File: src/rtl/shift_tx_serializer_if.sv
// Load handshake and serial-line bundle for shift_tx_serializer.
// The master side owns din/load_valid; the transmitter (slave side) drives everything else.
interface shift_tx_serializer_if #(
    parameter int WIDTH = 8
);
    logic [WIDTH-1:0] din;
    logic             load_valid;
    logic             load_ready;
    logic             dout;
    logic             tx_busy;
    logic             tx_done;

    modport master (
        output din, load_valid,
        input  load_ready, dout, tx_busy, tx_done
    );

    modport slave (
        input  din, load_valid,
        output load_ready, dout, tx_busy, tx_done
    );
endinterface

File: src/rtl/shift_tx_serializer.sv
// Parallel-load serial transmitter: one-entry holding register feeding a shift register,
// bit timing from an internal divider, optional start/stop framing, back-to-back frames.
module shift_tx_serializer #(
    parameter int WIDTH        = 8,
    parameter int CLKS_PER_BIT = 4,
    parameter int MSB_FIRST    = 0,
    parameter int FRAME        = 1
) (
    input  logic                  clk,
    input  logic                  reset,
    shift_tx_serializer_if.slave  bus
);
    localparam int DIV_W = $clog2(CLKS_PER_BIT + 1);
    localparam int BIT_W = $clog2(WIDTH + 1);
    localparam logic [DIV_W-1:0] DIV_LAST = DIV_W'(CLKS_PER_BIT - 1);
    localparam logic [BIT_W-1:0] BIT_LAST = BIT_W'(WIDTH - 1);

    typedef enum logic [1:0] {IDLE, START, DATA, STOP} state_e;
    localparam state_e FIRST_STATE = (FRAME != 0) ? START : DATA;

    state_e             state_q, state_d;
    logic [WIDTH-1:0]   hold_q, hold_d;
    logic [WIDTH-1:0]   shreg_q, shreg_d;
    logic               hold_full_q, hold_full_d;
    logic [BIT_W-1:0]   bit_cnt_q, bit_cnt_d;
    logic [DIV_W-1:0]   div_cnt_q, div_cnt_d;
    logic               dout_q, dout_d;
    logic               busy_q, busy_d;
    logic               done_q, done_d;
    logic               accept;
    logic               div_last;
    logic               frame_end;
    logic               load_next;

    assign accept   = bus.load_valid && !hold_full_q;
    assign div_last = (div_cnt_q == DIV_LAST);

    always_comb begin
        state_d   = state_q;
        shreg_d   = shreg_q;
        bit_cnt_d = bit_cnt_q;
        div_cnt_d = div_cnt_q;
        done_d    = 1'b0;
        frame_end = 1'b0;
        load_next = 1'b0;

        case (state_q)
            IDLE: load_next = hold_full_q;
            START: begin
                if (div_last) begin
                    state_d   = DATA;
                    div_cnt_d = '0;
                end else begin
                    div_cnt_d = div_cnt_q + DIV_W'(1);
                end
            end
            DATA: begin
                if (div_last) begin
                    div_cnt_d = '0;
                    if (bit_cnt_q == BIT_LAST) begin
                        if (FRAME != 0) state_d = STOP;
                        else            frame_end = 1'b1;
                    end else begin
                        shreg_d   = (MSB_FIRST != 0) ? (shreg_q << 1) : (shreg_q >> 1);
                        bit_cnt_d = bit_cnt_q + BIT_W'(1);
                    end
                end else begin
                    div_cnt_d = div_cnt_q + DIV_W'(1);
                end
            end
            STOP: begin
                if (div_last) frame_end = 1'b1;
                else          div_cnt_d = div_cnt_q + DIV_W'(1);
            end
            default: state_d = IDLE;
        endcase

        // A waiting word chains straight into the next frame with no idle cycle.
        if (frame_end) begin
            done_d    = 1'b1;
            state_d   = IDLE;
            load_next = hold_full_q;
        end
        if (load_next) begin
            state_d   = FIRST_STATE;
            shreg_d   = hold_q;
            bit_cnt_d = '0;
            div_cnt_d = '0;
        end

        hold_full_d = accept ? 1'b1 : (load_next ? 1'b0 : hold_full_q);
        hold_d      = accept ? bus.din : hold_q;
        busy_d      = (state_d != IDLE);

        // dout is registered, so it is decoded from the state being entered.
        case (state_d)
            START:   dout_d = 1'b0;
            DATA:    dout_d = (MSB_FIRST != 0) ? shreg_d[WIDTH-1] : shreg_d[0];
            default: dout_d = 1'b1;
        endcase
    end

    always_ff @(posedge clk) begin
        if (reset) begin
            state_q     <= IDLE;
            shreg_q     <= '0;
            hold_full_q <= 1'b0;
            bit_cnt_q   <= '0;
            div_cnt_q   <= '0;
            dout_q      <= 1'b1;
            busy_q      <= 1'b0;
            done_q      <= 1'b0;
        end else begin
            state_q     <= state_d;
            shreg_q     <= shreg_d;
            hold_full_q <= hold_full_d;
            bit_cnt_q   <= bit_cnt_d;
            div_cnt_q   <= div_cnt_d;
            dout_q      <= dout_d;
            busy_q      <= busy_d;
            done_q      <= done_d;
        end
    end

    always_ff @(posedge clk) begin
        hold_q <= hold_d;
    end

    assign bus.load_ready = !hold_full_q;
    assign bus.dout       = dout_q;
    assign bus.tx_busy    = busy_q;
    assign bus.tx_done    = done_q;
endmodule

File: src/flat_wrapper.sv
// flat-port wrapper written by rule: the top's interface ports become plain ports
module shift_tx_serializer_flat 
#(
    parameter int WIDTH        = 8,
    parameter int CLKS_PER_BIT = 4,
    parameter int MSB_FIRST    = 0,
    parameter int FRAME        = 1
)
  (clk, reset, bus_din, bus_load_valid, bus_load_ready, bus_dout, bus_tx_busy, bus_tx_done);
  shift_tx_serializer_if #(.WIDTH(WIDTH)) bus_i ();
  input  logic clk;
  input  logic reset;
  input wire logic [$bits(bus_i.din)-1:0] bus_din;
  input wire logic [$bits(bus_i.load_valid)-1:0] bus_load_valid;
  output wire logic [$bits(bus_i.load_ready)-1:0] bus_load_ready;
  output wire logic [$bits(bus_i.dout)-1:0] bus_dout;
  output wire logic [$bits(bus_i.tx_busy)-1:0] bus_tx_busy;
  output wire logic [$bits(bus_i.tx_done)-1:0] bus_tx_done;
  assign bus_i.din = bus_din;
  assign bus_i.load_valid = bus_load_valid;
  assign bus_load_ready = bus_i.load_ready;
  assign bus_dout = bus_i.dout;
  assign bus_tx_busy = bus_i.tx_busy;
  assign bus_tx_done = bus_i.tx_done;
  shift_tx_serializer #(.WIDTH(WIDTH), .CLKS_PER_BIT(CLKS_PER_BIT), .MSB_FIRST(MSB_FIRST), .FRAME(FRAME)) u_core (.clk(clk), .reset(reset), .bus(bus_i));
endmodule
File: config.mk
export PLATFORM = ihp-sg13g2
export DESIGN_NAME = shift_tx_serializer_flat
export DESIGN_NICKNAME = d
export VERILOG_FILES = /design/src/rtl/shift_tx_serializer_if.sv /design/src/rtl/shift_tx_serializer.sv /design/src/flat_wrapper.sv
export SDC_FILE = /design/constraint.sdc
export NUM_CORES = 1
export LEC_CHECK = 0
export ABC_AREA = 1
export BUFFER_PORTS_ARGS = -buffer_cell sg13g2_buf_2
export CORE_MARGIN = 22
export CORE_UTILIZATION = 45
export DETAILED_ROUTE_END_ITERATION = 8
export MAX_ROUTING_LAYER = Metal4
export PLACE_DENSITY = 0.62
export SLEW_MARGIN = 10
export SYNTH_ARGS = -nofsm -noshare
export SYNTH_HDL_FRONTEND = slang
export SYNTH_SLANG_ARGS = --single-unit
export TNS_END_PERCENT = 20
File: constraint.sdc
create_clock -name clk -period 1.1 [get_ports clk]
set_clock_uncertainty 0.15 [all_clocks]
set_input_delay 0.055 -clock clk [delete_from_list [all_inputs] [get_ports clk]]
set_output_delay 0.055 -clock clk [all_outputs]
set_load 0.005 [all_outputs]
# == Yosys cells after proc, flatten, opt, wreduce, memory -nomap -nowiden ==
# Index checks and enable logic that the tools add are counted.
# op_classes
n_addsub,2
eq_ne,9
n_mux,21
bitwise_logic,1
reduce_logical,13
# op_table
op,count
8-bit 2-to-1 mux,4
2-bit 2-to-1 mux,5
2-bit nonzero test,5
1-bit 2-to-1 mux,7
"2-bit == test, second input constant",3
3-bit 2-to-1 mux,2
3-bit one-hot mux with 2 select lines,1
3-bit AND reduction,2
"4-bit by 1-bit adder with 4-bit output, second input constant",1
"2-bit by 1-bit == test with 1-bit output, second input constant",2
"4-bit by 3-bit == test with 1-bit output, second input constant",1
2-bit one-hot mux with 2 select lines,1
2-bit OR reduction,2
"3-bit by 1-bit adder with 3-bit output, second input constant",1
"3-bit by 2-bit == test with 1-bit output, second input constant",1
2-bit zero test,1
"2-bit by 1-bit inequality test with 1-bit output, second input constant",1
"2-bit inequality test, second input constant",1
1-bit one-hot mux with 2 select lines,1
2-bit AND reduction,1
1-bit logical AND,1
1-bit zero test,1
1-bit inverter,1
# word_totals
reg_bits,29
output_inout_bits,4
wordCells,56

# == Longest topological paths before layout ==
# Gate-level depths: netlist of the first run.
# depth
depth_word,8
ltp_mapped,9

# == Worst setup path after synthesis of the first run ==
# No wires, ideal clock.
# synth_path
path_type,flip-flop to flip-flop
from,reg u_core.div_cnt_q[0]
to,"reg u_core.dout_q, in the netlist u_core.bus.dout"
setup_time_ns,0.118
arrival_time_ns,0.763
t_required_ns,0.832
setup_slack_ns,0.069
stages_incl_launch_ff,10
n_path_buf,1
period_less_slack_ns,1.031
path_cell_list,dfrbpq_1 nand2_2 nor2b_2 nand2_2 nand2_2 nand2_2 buf_8 nand3_1 nand3_1 nand2_1
# synth_between
elab_chain_cells,7
elab_cells_between_ends,15
cone_classes,eq/ne (3); mux (12)
# synth_lines
item,line,text
from (decl),shift_tx_serializer.sv:26,"logic [DIV_W-1:0] div_cnt_q, div_cnt_d;"
from (signal assigned),shift_tx_serializer.sv:118,div_cnt_q <= div_cnt_d;
3-bit by 2-bit == test with 1-bit output *,shift_tx_serializer.sv:36,assign div_last = (div_cnt_q == DIV_LAST);
"2-bit 2-to-1 mux, or another cell as far along",shift_tx_serializer.sv:58,if (div_last) begin
2-bit one-hot mux with 2 select lines or 1-bit 2-to-1 mux (tied branches),shift_tx_serializer.sv:47,case (state_q)
2-bit 2-to-1 mux or 1-bit 2-to-1 mux (tied branches),shift_tx_serializer.sv:79,if (frame_end) begin
2-bit 2-to-1 mux,shift_tx_serializer.sv:84,if (load_next) begin
2-bit == test or 2-bit by 1-bit == test with 1-bit output (tied branches),shift_tx_serializer.sv:96,case (state_d)
1-bit one-hot mux with 2 select lines *,shift_tx_serializer.sv:96,
to (signal assigned),shift_tx_serializer.sv:119,dout_q <= dout_d;
to (decl),shift_tx_serializer.sv:27,"logic dout_q, dout_d;"
# Mark *: on every way between the ends. The rest lies on a longest branch, timed or not. The select of a mux whose other input is x is not followed.
# A chain may end at the register's enable or synchronous reset.

# == Final worst setup path of the first run ==
# layout_path
from,reg u_core.div_cnt_q[2]
to,"reg u_core.dout_q, in the netlist u_core.bus.dout"
# The elaborated chain is that of the path after synthesis.

==> out/results.md, run 1 <==
| Group | Metric | Reported |
|---|---|---|
| status | Run status | finished, violations left |
| status | Failing checks | negative setup slack |
| synthesis | Number of unique standard cell types used by synthesis | 22 |
| power | Static leakage power | 141 nW |
| cts | Number of buffers inserted during clock tree synthesis | 9 |
| power | Pwr dens | 675 nW/µm² |
| timing | Final hold vios | 0 |
| cts | Buffer cell driving the clock tree root | sg13g2_buf_4 |
| cts | Count of H-tree levels built during CTS | 3 |
| worst setup path | Critical path data required time | 1.05 ns |
| global route | Total global routing track utilization | 5.82% |
| floorplanning | Core Box Area | 5450 µm² |
| worst setup path | Start-to-end type of the worst setup path | flop to flop |
| drt | Antenna viol nets, final | 0 |
| drt | Iteration-0 DRC count of the detailed router | 62 |
| global route | Via count of the first global-routing pass | 1132 |
| synthesis | Most frequent cells after synthesis | 36 x sg13g2_nor2_1, 29 x sg13g2_dfrbpq_1, 21 x sg13g2_inv_1 |
| floorplanning | Starting Density | 47.7% |
| synthesis | Number of warnings reported in the yosys synthesis log | 1 |
| timing | Share of the cycle needed by the critical path after routing | 106% |
| power | Switching power | 0.000381 W |
| drt | Vias after detailed routing | 1116 |
| layout | Utilization of the core after routing | 63.3% |
| timing | Maximum clock frequency | 860 MHz |
| worst setup path | Worst R2R Setup Slack | -0.06 ns |
| cts | CTS clk-pin slew, worst paths | 0.04 ns |
| drt | Total length of routed Metal4 wires | 23 µm |
| timing | Final setup slack of the worst path | -0.0632 ns |
| worst setup path | Startpoint type of the worst setup path | flop |
| worst setup path | Critical Path Sink Type | flop |
| worst setup path | Highest fanout seen on the critical path | 4 |
| drt | DRC violations left | 0 |
| global route | Total grt overflow | 0 |
| power | Worst ir drop on vdd | 8710 µV |
| layout | Share of layout cells above drive strength 1 | 25.6% |
| flow run | Count of maximum capacitance violations | 0 |
| timing | Worst Tran Pin Value | 0.187 ns |
| drt | Pre-Repair DR Iteration Count | 4 |
| power | Clock power share | 24.2% |
| floorplanning | Full die area | 14400 µm² |
| synthesis | Synth Area per Inst | 16.2 µm² |
| synthesis | Sequential area share after synthesis | 54.7% |
| timing | Setup-failing EPs final | 10 |
| synthesis | Cell accounting for the most synthesized area | sg13g2_dfrbpq_1 |
| synthesis | Instance count of the mapped netlist | 160 |
| drt | WL final | 3940 µm |
| synthesis | Flop and latch count out of synthesis | 29 |
| synthesis | Netlist area before placement | 2600 µm² |
| synthesis | Largest cells by area after synthesis | sg13g2_dfrbpq_1 55%, sg13g2_nor2_1 10%, sg13g2_nor3_2 5.0% |
| place | HPWL after detailed placement | 3000 µm |
| power | Combinational Power Share | 9.6% |
| synthesis | Top-area cell type share of the netlist area | 54.7% |
| global route | Pin count of the biggest net entering global routing | 9 |
| cts | Buffer depth of the longest clock path | 2 |
| layout | Final net count | 256 |
| place | Total instance count after detailed placement | 219 |
| floorplanning | Die boundary height | 120 µm |
| synthesis | Most repeated cell in the gate-level netlist after synthesis | sg13g2_nor2_1 |
| power | Switching Fraction | 16.4% |
| floorplanning | Number of cell rows | 19 |
| worst setup path | CP Data Arrival Time | 1.12 ns |
| cts | Clock Latency Late Sink | 0.22 ns |
| timing | Headroom to the max-slew limit | 92.6% |
| global route | Antenna violations before repair | 0 |
| place | Final weighted congestion of routability-driven global placement | 0.582 |
| floorplanning | Die width | 120 µm |
| power | Pint | 0.00194 W |
| power | Sequential power share | 66.2% |
| timing | Setup repair after global routing missed its margin | yes |
| floorplanning | Number of well taps | 0 |
| timing | Time the final worst path needs with I/O delays and setup | 1.16 ns |
| drt | Metal3 wire len | 1380 µm |
| layout | Antenna fix cells | 0 |
| timing | Pins over their slew limit | 0 |
| cts | Clock sink count | 29 |
| global route | First-pass GRT wire length | 6340 µm |
| timing | Max-fanout violation count | 0 |
| drt | Drt via density | 4.54 |
| floorplanning | Ports placed on the boundary | 15 |
| synthesis | Most used flip-flop cell after synthesis | sg13g2_dfrbpq_1 |
| drt | Metal2 WL | 2540 µm |
| hold path | Tightest Hold Check Type | flop to flop |
| layout | Area delta synth->final | 32.7% |
| cts | Clock tree from TritonCTS | built |
| place | # port buffers | 14 |
| layout | Number of standard cells in the final layout excluding fillers | 246 |
| drt | Final routed wire length divided by cell count | 16.0 µm |
==> kinds of logic after synthesis <==
logic type / synth area share (%)
and+or+nand+nor: 31.4
DFF: 54.7
buffers and inverters: 6.71
AOI/OAI and AO/OA: 4.05
muxes: 2.80
other: 0.280
==> metal layers <==
layer   up-vias  GRT usage [%]  part of all wire (%)
Metal1      659              -                     -
Metal2      450           11.7                    64
Metal3        7           5.79                    35
Metal4        0              0                  0.58
Metal5        -              -                     0
==> state kept, by name (all words and copies together) (netlist names) <==
| register | cells |
|---|---|
| u_core.hold_q | 8 |
| u_core.shreg_q | 8 |
| u_core.bit_cnt_q | 4 |
| u_core.div_cnt_q | 3 |
| u_core.state_q | 2 |
| u_core.bus.dout | 1 |
| u_core.bus.tx_busy | 1 |
| u_core.bus.tx_done | 1 |
| u_core.hold_full_q | 1 |
==> layout by cell type, fill, tap and decap left out <==
master	n
sg13g2_buf_4	9
sg13g2_nor2_2	6
sg13g2_nand2b_2	1
sg13g2_buf_8	2
sg13g2_nand3_1	5
sg13g2_nor3_1	3
sg13g2_a21oi_1	9
sg13g2_a221oi_1	1
sg13g2_dfrbpq_2	2
sg13g2_dfrbpq_1	27
sg13g2_nor2b_2	6
sg13g2_buf_1	19
sg13g2_inv_1	24
sg13g2_tiehi	29
sg13g2_o21ai_1	1
sg13g2_dlygate4sd3_1	10
sg13g2_inv_4	2
sg13g2_nor2b_1	4
sg13g2_mux2_1	4
sg13g2_and2_1	1
sg13g2_nand2_1	13
sg13g2_nand2_2	9
sg13g2_nand2b_1	1
sg13g2_nor2_1	32
sg13g2_buf_2	18
sg13g2_nor3_2	8
==> cell type report <==
class                   instances  area (µm²)
fillers                       301        2000
clock buffers                   9         131
tie cells                      29         210
inverters                      23         136
repair buffers                 49         512
multi-input cells             104        1020
flip-flops and latches         29        1420
clock inverters                 3        16.3
==> power by group through the flow <==
stage	clock network, W	logic, W	registers, W
after floorplan	0	0.000143	0.00155
after global placement	0	0.000189	0.00155
after detailed placement	0	0.000190	0.00155
after CTS	0.000582	0.000214	0.00154
after global routing	0.000625	0.000250	0.00154
final	0.000562	0.000224	0.00154
==> worst paths after layout <==
path	to	from	cells after the start
hold reg to reg	u_core.bit_cnt_q[3]	u_core.bit_cnt_q[3]	2
setup / recovery	u_core.bus.dout	u_core.div_cnt_q[2]	10
setup reg to reg	u_core.bus.dout	u_core.div_cnt_q[2]	10
hold / removal	u_core.bit_cnt_q[3]	u_core.bit_cnt_q[3]	2
==> through the flow <==
stage | setup TNS [ns] | setup slack, ns | power [W] | hold WS, ns | cell area [µm²]
2_1_floorplan | 0 | 0.0688 | 0.00169 | -0.0423 | 2800
3_3_place_gp | -0.0645 | -0.0294 | 0.00174 | 0.0780 | 3050
3_5_place_dp | -0.280 | -0.0454 | 0.00174 | 0.0760 | 3050
4_1_cts | -0.264 | -0.0511 | 0.00234 | 0.144 | 3400
5_1_grt | -1.54 | -0.143 | 0.00242 | 0.161 | 3450
6_report | -0.323 | -0.0632 | 0.00232 | 0.135 | 3450
==> worst max-delay path: stages (launching register included) <==
cell             delay (ns)
sg13g2_dfrbpq_1        0.19
sg13g2_inv_4           0.03
sg13g2_nor2b_2         0.13
sg13g2_nand2_2         0.10
sg13g2_buf_1           0.09
sg13g2_nor2b_1         0.08
sg13g2_nor2b_2         0.06
sg13g2_nand2_1         0.04
sg13g2_nor2b_1         0.05
sg13g2_nor3_1          0.09
sg13g2_nand2_1         0.05
==> timing repair <==
action                     4_1_cts  5_1_grt
hold endpoints to repair        14        0
setup buffers                    4        1
pin swaps                        3        3
resized for setup                4        8
setup endpoints to repair       10       18
hold buffers                    10        0
Note: power is estimated with default switching activity, not from simulation.
==> run 2: changes to the inputs <==
Settings changed: PLACE_DENSITY 0.62 to 0.65, SLEW_MARGIN 10 to 20.
Clock period 1.1 ns to 1.02 ns, I/O delays scaled along.
==> run 2 against run 1 <==
Effect of this change: the run still ends with negative setup slack unresolved; die area unchanged; sequential share of layout area down 1.4 points; flip-flop and latch count unchanged; clock power up 18%; first-iteration DRC count down 32%; routed wire length up 9.8%; final cell count up 4.9%; critical endpoint is now u_core.shreg_q[2]; fmax down 0.57%; total power up 11%; critical path depth down 1; non-clock buffer count up 8.
==> out/results.md, run 2 (same netlist as run 1, synthesis figures left out) <==
| Group | Metric | Reported |
|---|---|---|
| status | Run status | finished, violations left |
| status | Failing checks | negative setup slack |
| hold path | Origin of the worst min-delay path | reset |
| drt | Antenna viol nets, final | 0 |
| layout | Antenna fix cells | 0 |
| layout | Fill cell instance count of the final layout | 278 |
| timing | Time the final worst path needs with I/O delays and setup | 1.17 ns |
| place | # port buffers | 14 |
| layout | Most frequent cells in the layout | 32 x sg13g2_buf_1, 30 x sg13g2_nor2_1, 29 x sg13g2_tiehi |
| timing | Headroom to the max-slew limit | 93.2% |
| layout | Registers with the highest flip-flop counts | u_core.hold_q (8), u_core.shreg_q (8), u_core.bit_cnt_q (4) |
| layout | Area delta synth->final | 37.9% |
| timing | Worst Tran Pin Value | 0.169 ns |
| floorplanning | Die boundary height | 120 µm |
| worst setup path | Sum of buffers and inverters on the critical path | 1 |
| cts | Buffer depth of the longest clock path | 2 |
| cts | Clock Latency Late Sink | 0.21 ns |
| global route | Total grt overflow | 0 |
| drt | Metal3 wire len | 1870 µm |
| layout | Most common cell after layout, fill and taps aside | sg13g2_buf_1 |
| timing | Pins over their slew limit | 0 |
| flow run | Count of maximum capacitance violations | 0 |
| cts | Buffer cell driving the clock tree root | sg13g2_buf_4 |
| layout | Final net count | 264 |
| worst setup path | Reg2Reg Launch Point | u_core.div_cnt_q[1] |
| floorplanning | Core Box Area | 5450 µm² |
| cts | Count of H-tree levels built during CTS | 3 |
| global route | Via count of the first global-routing pass | 1221 |
| cts | Number of buffers inserted during clock tree synthesis | 9 |
| global route | Pin count of the biggest net entering global routing | 9 |
| place | HPWL after detailed placement | 3120 µm |
| drt | Iteration-0 DRC count of the detailed router | 42 |
| floorplanning | Die width | 120 µm |
| cts | Clock tree from TritonCTS | built |
| worst setup path | Crit path max-delay family | simple AND/OR/NAND/NOR gates |
| drt | Final routed wire length divided by cell count | 16.8 µm |
| timing | Max-fanout violation count | 0 |
| floorplanning | Ports placed on the boundary | 15 |
| hold path | Tightest Hold Check Type | input port to flop |
| worst setup path | Most common cell type on the critical path | sg13g2_nand2_2 |
| timing | Setup repair after global routing missed its margin | yes |
| floorplanning | Number of cell rows | 19 |
| worst setup path | First element of the critical path | u_core.div_cnt_q[1] |
| floorplanning | Full die area | 14400 µm² |
| worst setup path | Max stage delay on crit path | 0.20 ns |
| timing | Maximum clock frequency | 855 MHz |
| power | Static leakage power | 139 nW |
| worst setup path | Startpoint type of the worst setup path | flop |
| place | Post-Place Cell Area | 3110 µm² |
| drt | Vias after detailed routing | 1184 |
| timing | Worst hold slack across all endpoints | 0.0157 ns |
| drt | DR top layer | Metal4 |
| worst setup path | Critical path data required time | 0.96 ns |
| power | Total Power | 0.00259 W |
| global route | Antenna violations before repair | 0 |
| global route | First-pass GRT wire length | 7140 µm |
| worst setup path | Standard cell with the maximum stage delay on the critical path | sg13g2_dfrbpq_2 |
| layout | Share of layout cells above drive strength 1 | 28.3% |
| drt | Pre-Repair DR Iteration Count | 4 |
| timing | Final setup slack of the worst path | -0.150 ns |
| worst setup path | Critical Path Sink Type | flop |
| cts | Clock sink count | 29 |
| power | Pwr dens | 723 nW/µm² |
| drt | WL final | 4330 µm |
| worst setup path | CP Data Arrival Time | 1.11 ns |
| power | Worst ir drop on vdd | 10000 µV |
| timing | Setup-failing EPs final | 19 |
| drt | Metal2 WL | 2380 µm |
| layout | Final Instance Area | 3580 µm² |
| drt | Total length of routed Metal4 wires | 77 µm |
| global route | Total global routing track utilization | 6.50% |
| timing | Share of the cycle needed by the critical path after routing | 115% |
| worst setup path | Highest fanout seen on the critical path | 7 |
| worst setup path | Cell Chain, Critical Path | nand2_2 -> nor2b_2 -> nand2_2 -> nand2_2 -> nand2_2 -> buf_8 -> nor2_2 -> nor3_2 -> nor2_1 |
| floorplanning | Starting Density | 47.7% |
| cts | CTS clk-pin slew, worst paths | 0.04 ns |
| worst setup path | Start-to-end type of the worst setup path | flop to flop |
| floorplanning | Number of well taps | 0 |
| timing | Final hold vios | 0 |
| place | Final weighted congestion of routability-driven global placement | 0.601 |
| drt | Drt via density | 4.59 |
| drt | DRC violations left | 0 |
## run 2: cell type report
| cell class | count | area [µm²] | share of cell area (%) |
|---|---|---|---|
| inverter | 23 | 140 | 3.90 |
| clock inverter | 3 | 16.3 | 0.456 |
| sequential | 29 | 1430 | 39.9 |
| clock buffer | 13 | 160 | 4.46 |
| multi-input combinational | 104 | 1050 | 29.2 |
| timing repair buffer | 57 | 577 | 16.1 |
| tie | 29 | 210 | 5.88 |
## run 2: per-stage QoR
stage | TNS [ns] | util, % | cells | setup slack [ns]
2_1_floorplan | -0.0119 | - | 188 | -0.00970
3_3_place_gp | -0.427 | 57.1 | 225 | -0.0636
3_5_place_dp | -1.35 | 57.1 | 225 | -0.123
4_1_cts | -1.36 | 64.5 | 255 | -0.124
5_1_grt | -3.32 | 65.7 | 258 | -0.230
6_report | -1.84 | 65.7 | 258 | -0.150
## run 2: final timing paths
check                       to  slack (ns)  cells past startpoint
min          u_core.shreg_q[7]        0.02                      3
max          u_core.shreg_q[2]       -0.15                      9
min reg2reg   u_core.hold_q[1]        0.15                      2
max reg2reg  u_core.shreg_q[2]       -0.15                      9
## run 2: routing by layer
metal	vias to the layer above	global-route usage, %
Metal1	680	-
Metal2	488	12.0
Metal3	16	7.20
Metal4	0	0
Metal5	-	-
## run 2: worst register-to-register path: stages (launching register included)
cell,delay (ns)
sg13g2_dfrbpq_2,0.20
sg13g2_nand2_2,0.06
sg13g2_nor2b_2,0.08
sg13g2_nand2_2,0.08
sg13g2_nand2_2,0.05
sg13g2_nand2_2,0.14
sg13g2_buf_8,0.13
sg13g2_nor2_2,0.07
sg13g2_nor3_2,0.04
sg13g2_nor2_1,0.05
## run 2: power breakdown
part / switching, W / total [W] / internal (W)
clock network: 0.000289 / 0.000664 / 0.000375
registers: 0.0000244 / 0.00166 / 0.00164
logic: 0.000125 / 0.000262 / 0.000137
## run 2: what timing repair did
| action | in CTS | in global routing |
|---|---|---|
| gates resized for setup | 7 | 12 |
| pin swaps | 9 | 7 |
| setup buffers | 3 | 3 |
| endpoints found under the setup margin | 19 | 21 |
| hold buffers | 11 | 0 |
| endpoints found under the hold margin | 14 | 0 |
==> run 3: changes to the inputs <==
Settings changed: CORE_UTILIZATION 45 to 52, PLACE_DENSITY 0.65 to 0.74.
==> run 3 against run 2 <==
Effect of this change: the run still ends with negative setup slack unresolved; via count rose by 3.0%; hold slack better by 0.13 ns; flip-flop and latch count unchanged; sequential power hardly changed; highest routed layer unchanged.
==> out/results.md, run 3 (same netlist as run 1, synthesis figures left out) <==
| Group | Metric | Reported |
|---|---|---|
| status | Run status | finished, violations left |
| status | Failing checks | negative setup slack |
| drt | Metal2 WL | 2740 µm |
| timing | Share of the cycle needed by the critical path after routing | 114% |
| place | Post-Place Cell Area | 3150 µm² |
| drt | Drt via density | 4.60 |
| floorplanning | Full die area | 13100 µm² |
| place | Final weighted congestion of routability-driven global placement | 0.581 |
| place | # port buffers | 14 |
| hold path | Tightest Hold Check Type | flop to flop |
| layout | Most frequent cells in the layout | 40 x sg13g2_buf_1, 30 x sg13g2_nor2_1, 29 x sg13g2_tiehi |
| drt | Final routed wire length divided by cell count | 16.4 µm |
| worst setup path | Critical path data required time | 0.96 ns |
| place | HPWL after detailed placement | 3120 µm |
| global route | First-pass GRT wire length | 7010 µm |
| layout | Registers with the highest flip-flop counts | u_core.hold_q (8), u_core.shreg_q (8), u_core.bit_cnt_q (4) |
| drt | Iteration-0 DRC count of the detailed router | 36 |
| global route | Total grt overflow | 0 |
| layout | Share of layout cells above drive strength 1 | 25.3% |
| global route | Antenna violations before repair | 0 |
| worst setup path | Reg2Reg Launch Point | u_core.div_cnt_q[2] |
| worst setup path | Critical Path Sink Type | flop |
| power | Pwr dens | 718 nW/µm² |
| timing | Setup repair after global routing missed its margin | yes |
| drt | Antenna viol nets, final | 0 |
| global route | Via count of the first global-routing pass | 1246 |
| global route | Pin count of the biggest net entering global routing | 9 |
| cts | Buffer depth of the longest clock path | 2 |
| hold path | Origin of the worst min-delay path | u_core.hold_q[0] |
| floorplanning | Number of cell rows | 18 |
| worst setup path | CP Data Arrival Time | 1.10 ns |
| floorplanning | Die boundary height | 115 µm |
| floorplanning | Die width | 115 µm |
| timing | Setup-failing EPs final | 20 |
| layout | Fill cell instance count of the final layout | 227 |
| hold path | Worst min-delay path endpoint | u_core.hold_q[0] |
| cts | Count of H-tree levels built during CTS | 3 |
| timing | Maximum clock frequency | 861 MHz |
| cts | CTS clk-pin slew, worst paths | 0.04 ns |
| cts | Number of buffers inserted during clock tree synthesis | 9 |
| timing | Headroom to the max-slew limit | 93.9% |
| hold path | Worst Hold Depth | 2 |
| timing | Final setup slack of the worst path | -0.141 ns |
| layout | Area taken by multi-input logic gates | 1040 µm² |
| timing | Pins over their slew limit | 0 |
| floorplanning | Starting Density | 54.1% |
| timing | Accumulated negative setup slack | -1.70 ns |
| timing | Max-fanout violation count | 0 |
| global route | Total global routing track utilization | 7.18% |
| timing | Final hold vios | 0 |
| layout | Antenna fix cells | 0 |
| layout | Final net count | 271 |
| layout | Area delta synth->final | 38.8% |
| cts | Clock Latency Late Sink | 0.21 ns |
| drt | DRC violations left | 0 |
| drt | Metal3 wire len | 1540 µm |
| worst setup path | Highest fanout seen on the critical path | 7 |
| layout | Register area | 1420 µm² |
| drt | Vias after detailed routing | 1219 |
| drt | Total length of routed Metal4 wires | 69 µm |
| worst setup path | Reg2Reg Capture Point | u_core.bus.dout |
| cts | Clock sink count | 29 |
| worst setup path | Startpoint type of the worst setup path | flop |
| layout | Most common cell after layout, fill and taps aside | sg13g2_buf_1 |
| floorplanning | Ports placed on the boundary | 15 |
| drt | WL final | 4340 µm |
| floorplanning | Core Box Area | 4800 µm² |
| layout | Final Instance Area | 3600 µm² |
| worst setup path | Depth of the worst register-to-register path | 9 |
| worst setup path | Worst R2R Setup Slack | -0.14 ns |
| power | Static leakage power | 93.8 nW |
| floorplanning | Number of well taps | 0 |
| timing | Time the final worst path needs with I/O delays and setup | 1.16 ns |
| drt | DR top layer | Metal4 |
| cts | Clock tree from TritonCTS | built |
| drt | Pre-Repair DR Iteration Count | 4 |
| worst setup path | Start-to-end type of the worst setup path | flop to flop |
| flow run | Count of maximum capacitance violations | 0 |
| power | Worst ir drop on vdd | 5360 µV |
| cts | Buffer cell driving the clock tree root | sg13g2_buf_4 |
| timing | Worst Tran Pin Value | 0.153 ns |
-- run 3: area by class of cell --
cell class	instances	share of cell area, %
multi-input cells	104	28.8
repair buffers	64	17.1
clock inverters	3	0.453
flip-flops and latches	29	39.5
tie cells	29	5.84
clock buffers	13	4.43
inverters	23	3.83
-- run 3: per-layer routing --
metal / vias to the layer above / track usage, %
Metal1: 697 / -
Metal2: 508 / 14.4
Metal3: 14 / 7.13
Metal4: 0 / 0
Metal5: - / -
-- run 3: metrics by stage --
step                      utilization (%)  hold WS, ns  std cells  power [W]  setup slack, ns
after floorplan                         -      -0.0463        188    0.00182         -0.00970
after global placement               65.6       0.0734        231    0.00189          -0.0817
after detailed placement             65.6       0.0711        231    0.00190           -0.123
after CTS                            74.5        0.146        265    0.00260           -0.121
after global routing                 75.1        0.167        265    0.00269           -0.251
final                                75.1        0.143        265    0.00259           -0.141
-- run 3: worst max path at each step --
stage | startpoint | to | slack (ns) | cells past startpoint
after global placement | u_core.div_cnt_q[2] | u_core.bus.dout | -0.08 | 9
after global routing | u_core.div_cnt_q[2] | u_core.bus.dout | -0.25 | 9
final | u_core.div_cnt_q[2] | u_core.bus.dout | -0.14 | 9
after CTS | u_core.div_cnt_q[2] | u_core.bus.dout | -0.12 | 9
after detailed placement | u_core.div_cnt_q[2] | u_core.shreg_q[2] | -0.12 | 9
after floorplan | u_core.div_cnt_q[0] | u_core.bus.dout | -0.01 | 9
-- run 3: report_power, final --
part	internal, W	total (W)	switching (W)
combinational	0.000141	0.000268	0.000128
sequential	0.00164	0.00166	0.0000225
clock	0.000375	0.000662	0.000287
total	0.00215	0.00259	0.000437
-- run 3: worst max-delay path, stage by stage (launching register included) --
cell	delay (ns)
sg13g2_dfrbpq_2	0.19
sg13g2_inv_4	0.03
sg13g2_nor2b_2	0.12
sg13g2_nand2_2	0.07
sg13g2_nand2_2	0.06
sg13g2_nand2_2	0.13
sg13g2_nand2_1	0.09
sg13g2_nor2b_2	0.04
sg13g2_nor3_1	0.10
sg13g2_nand2_1	0.07
-- run 3: what timing repair did --
item	in CTS	in global routing
setup buffers	8	0
resized for setup	8	7
endpoints found under the setup margin	19	21
endpoints found under the hold margin	14	0
cloned	0	0
hold buffers	10	0
pin swaps	7	5
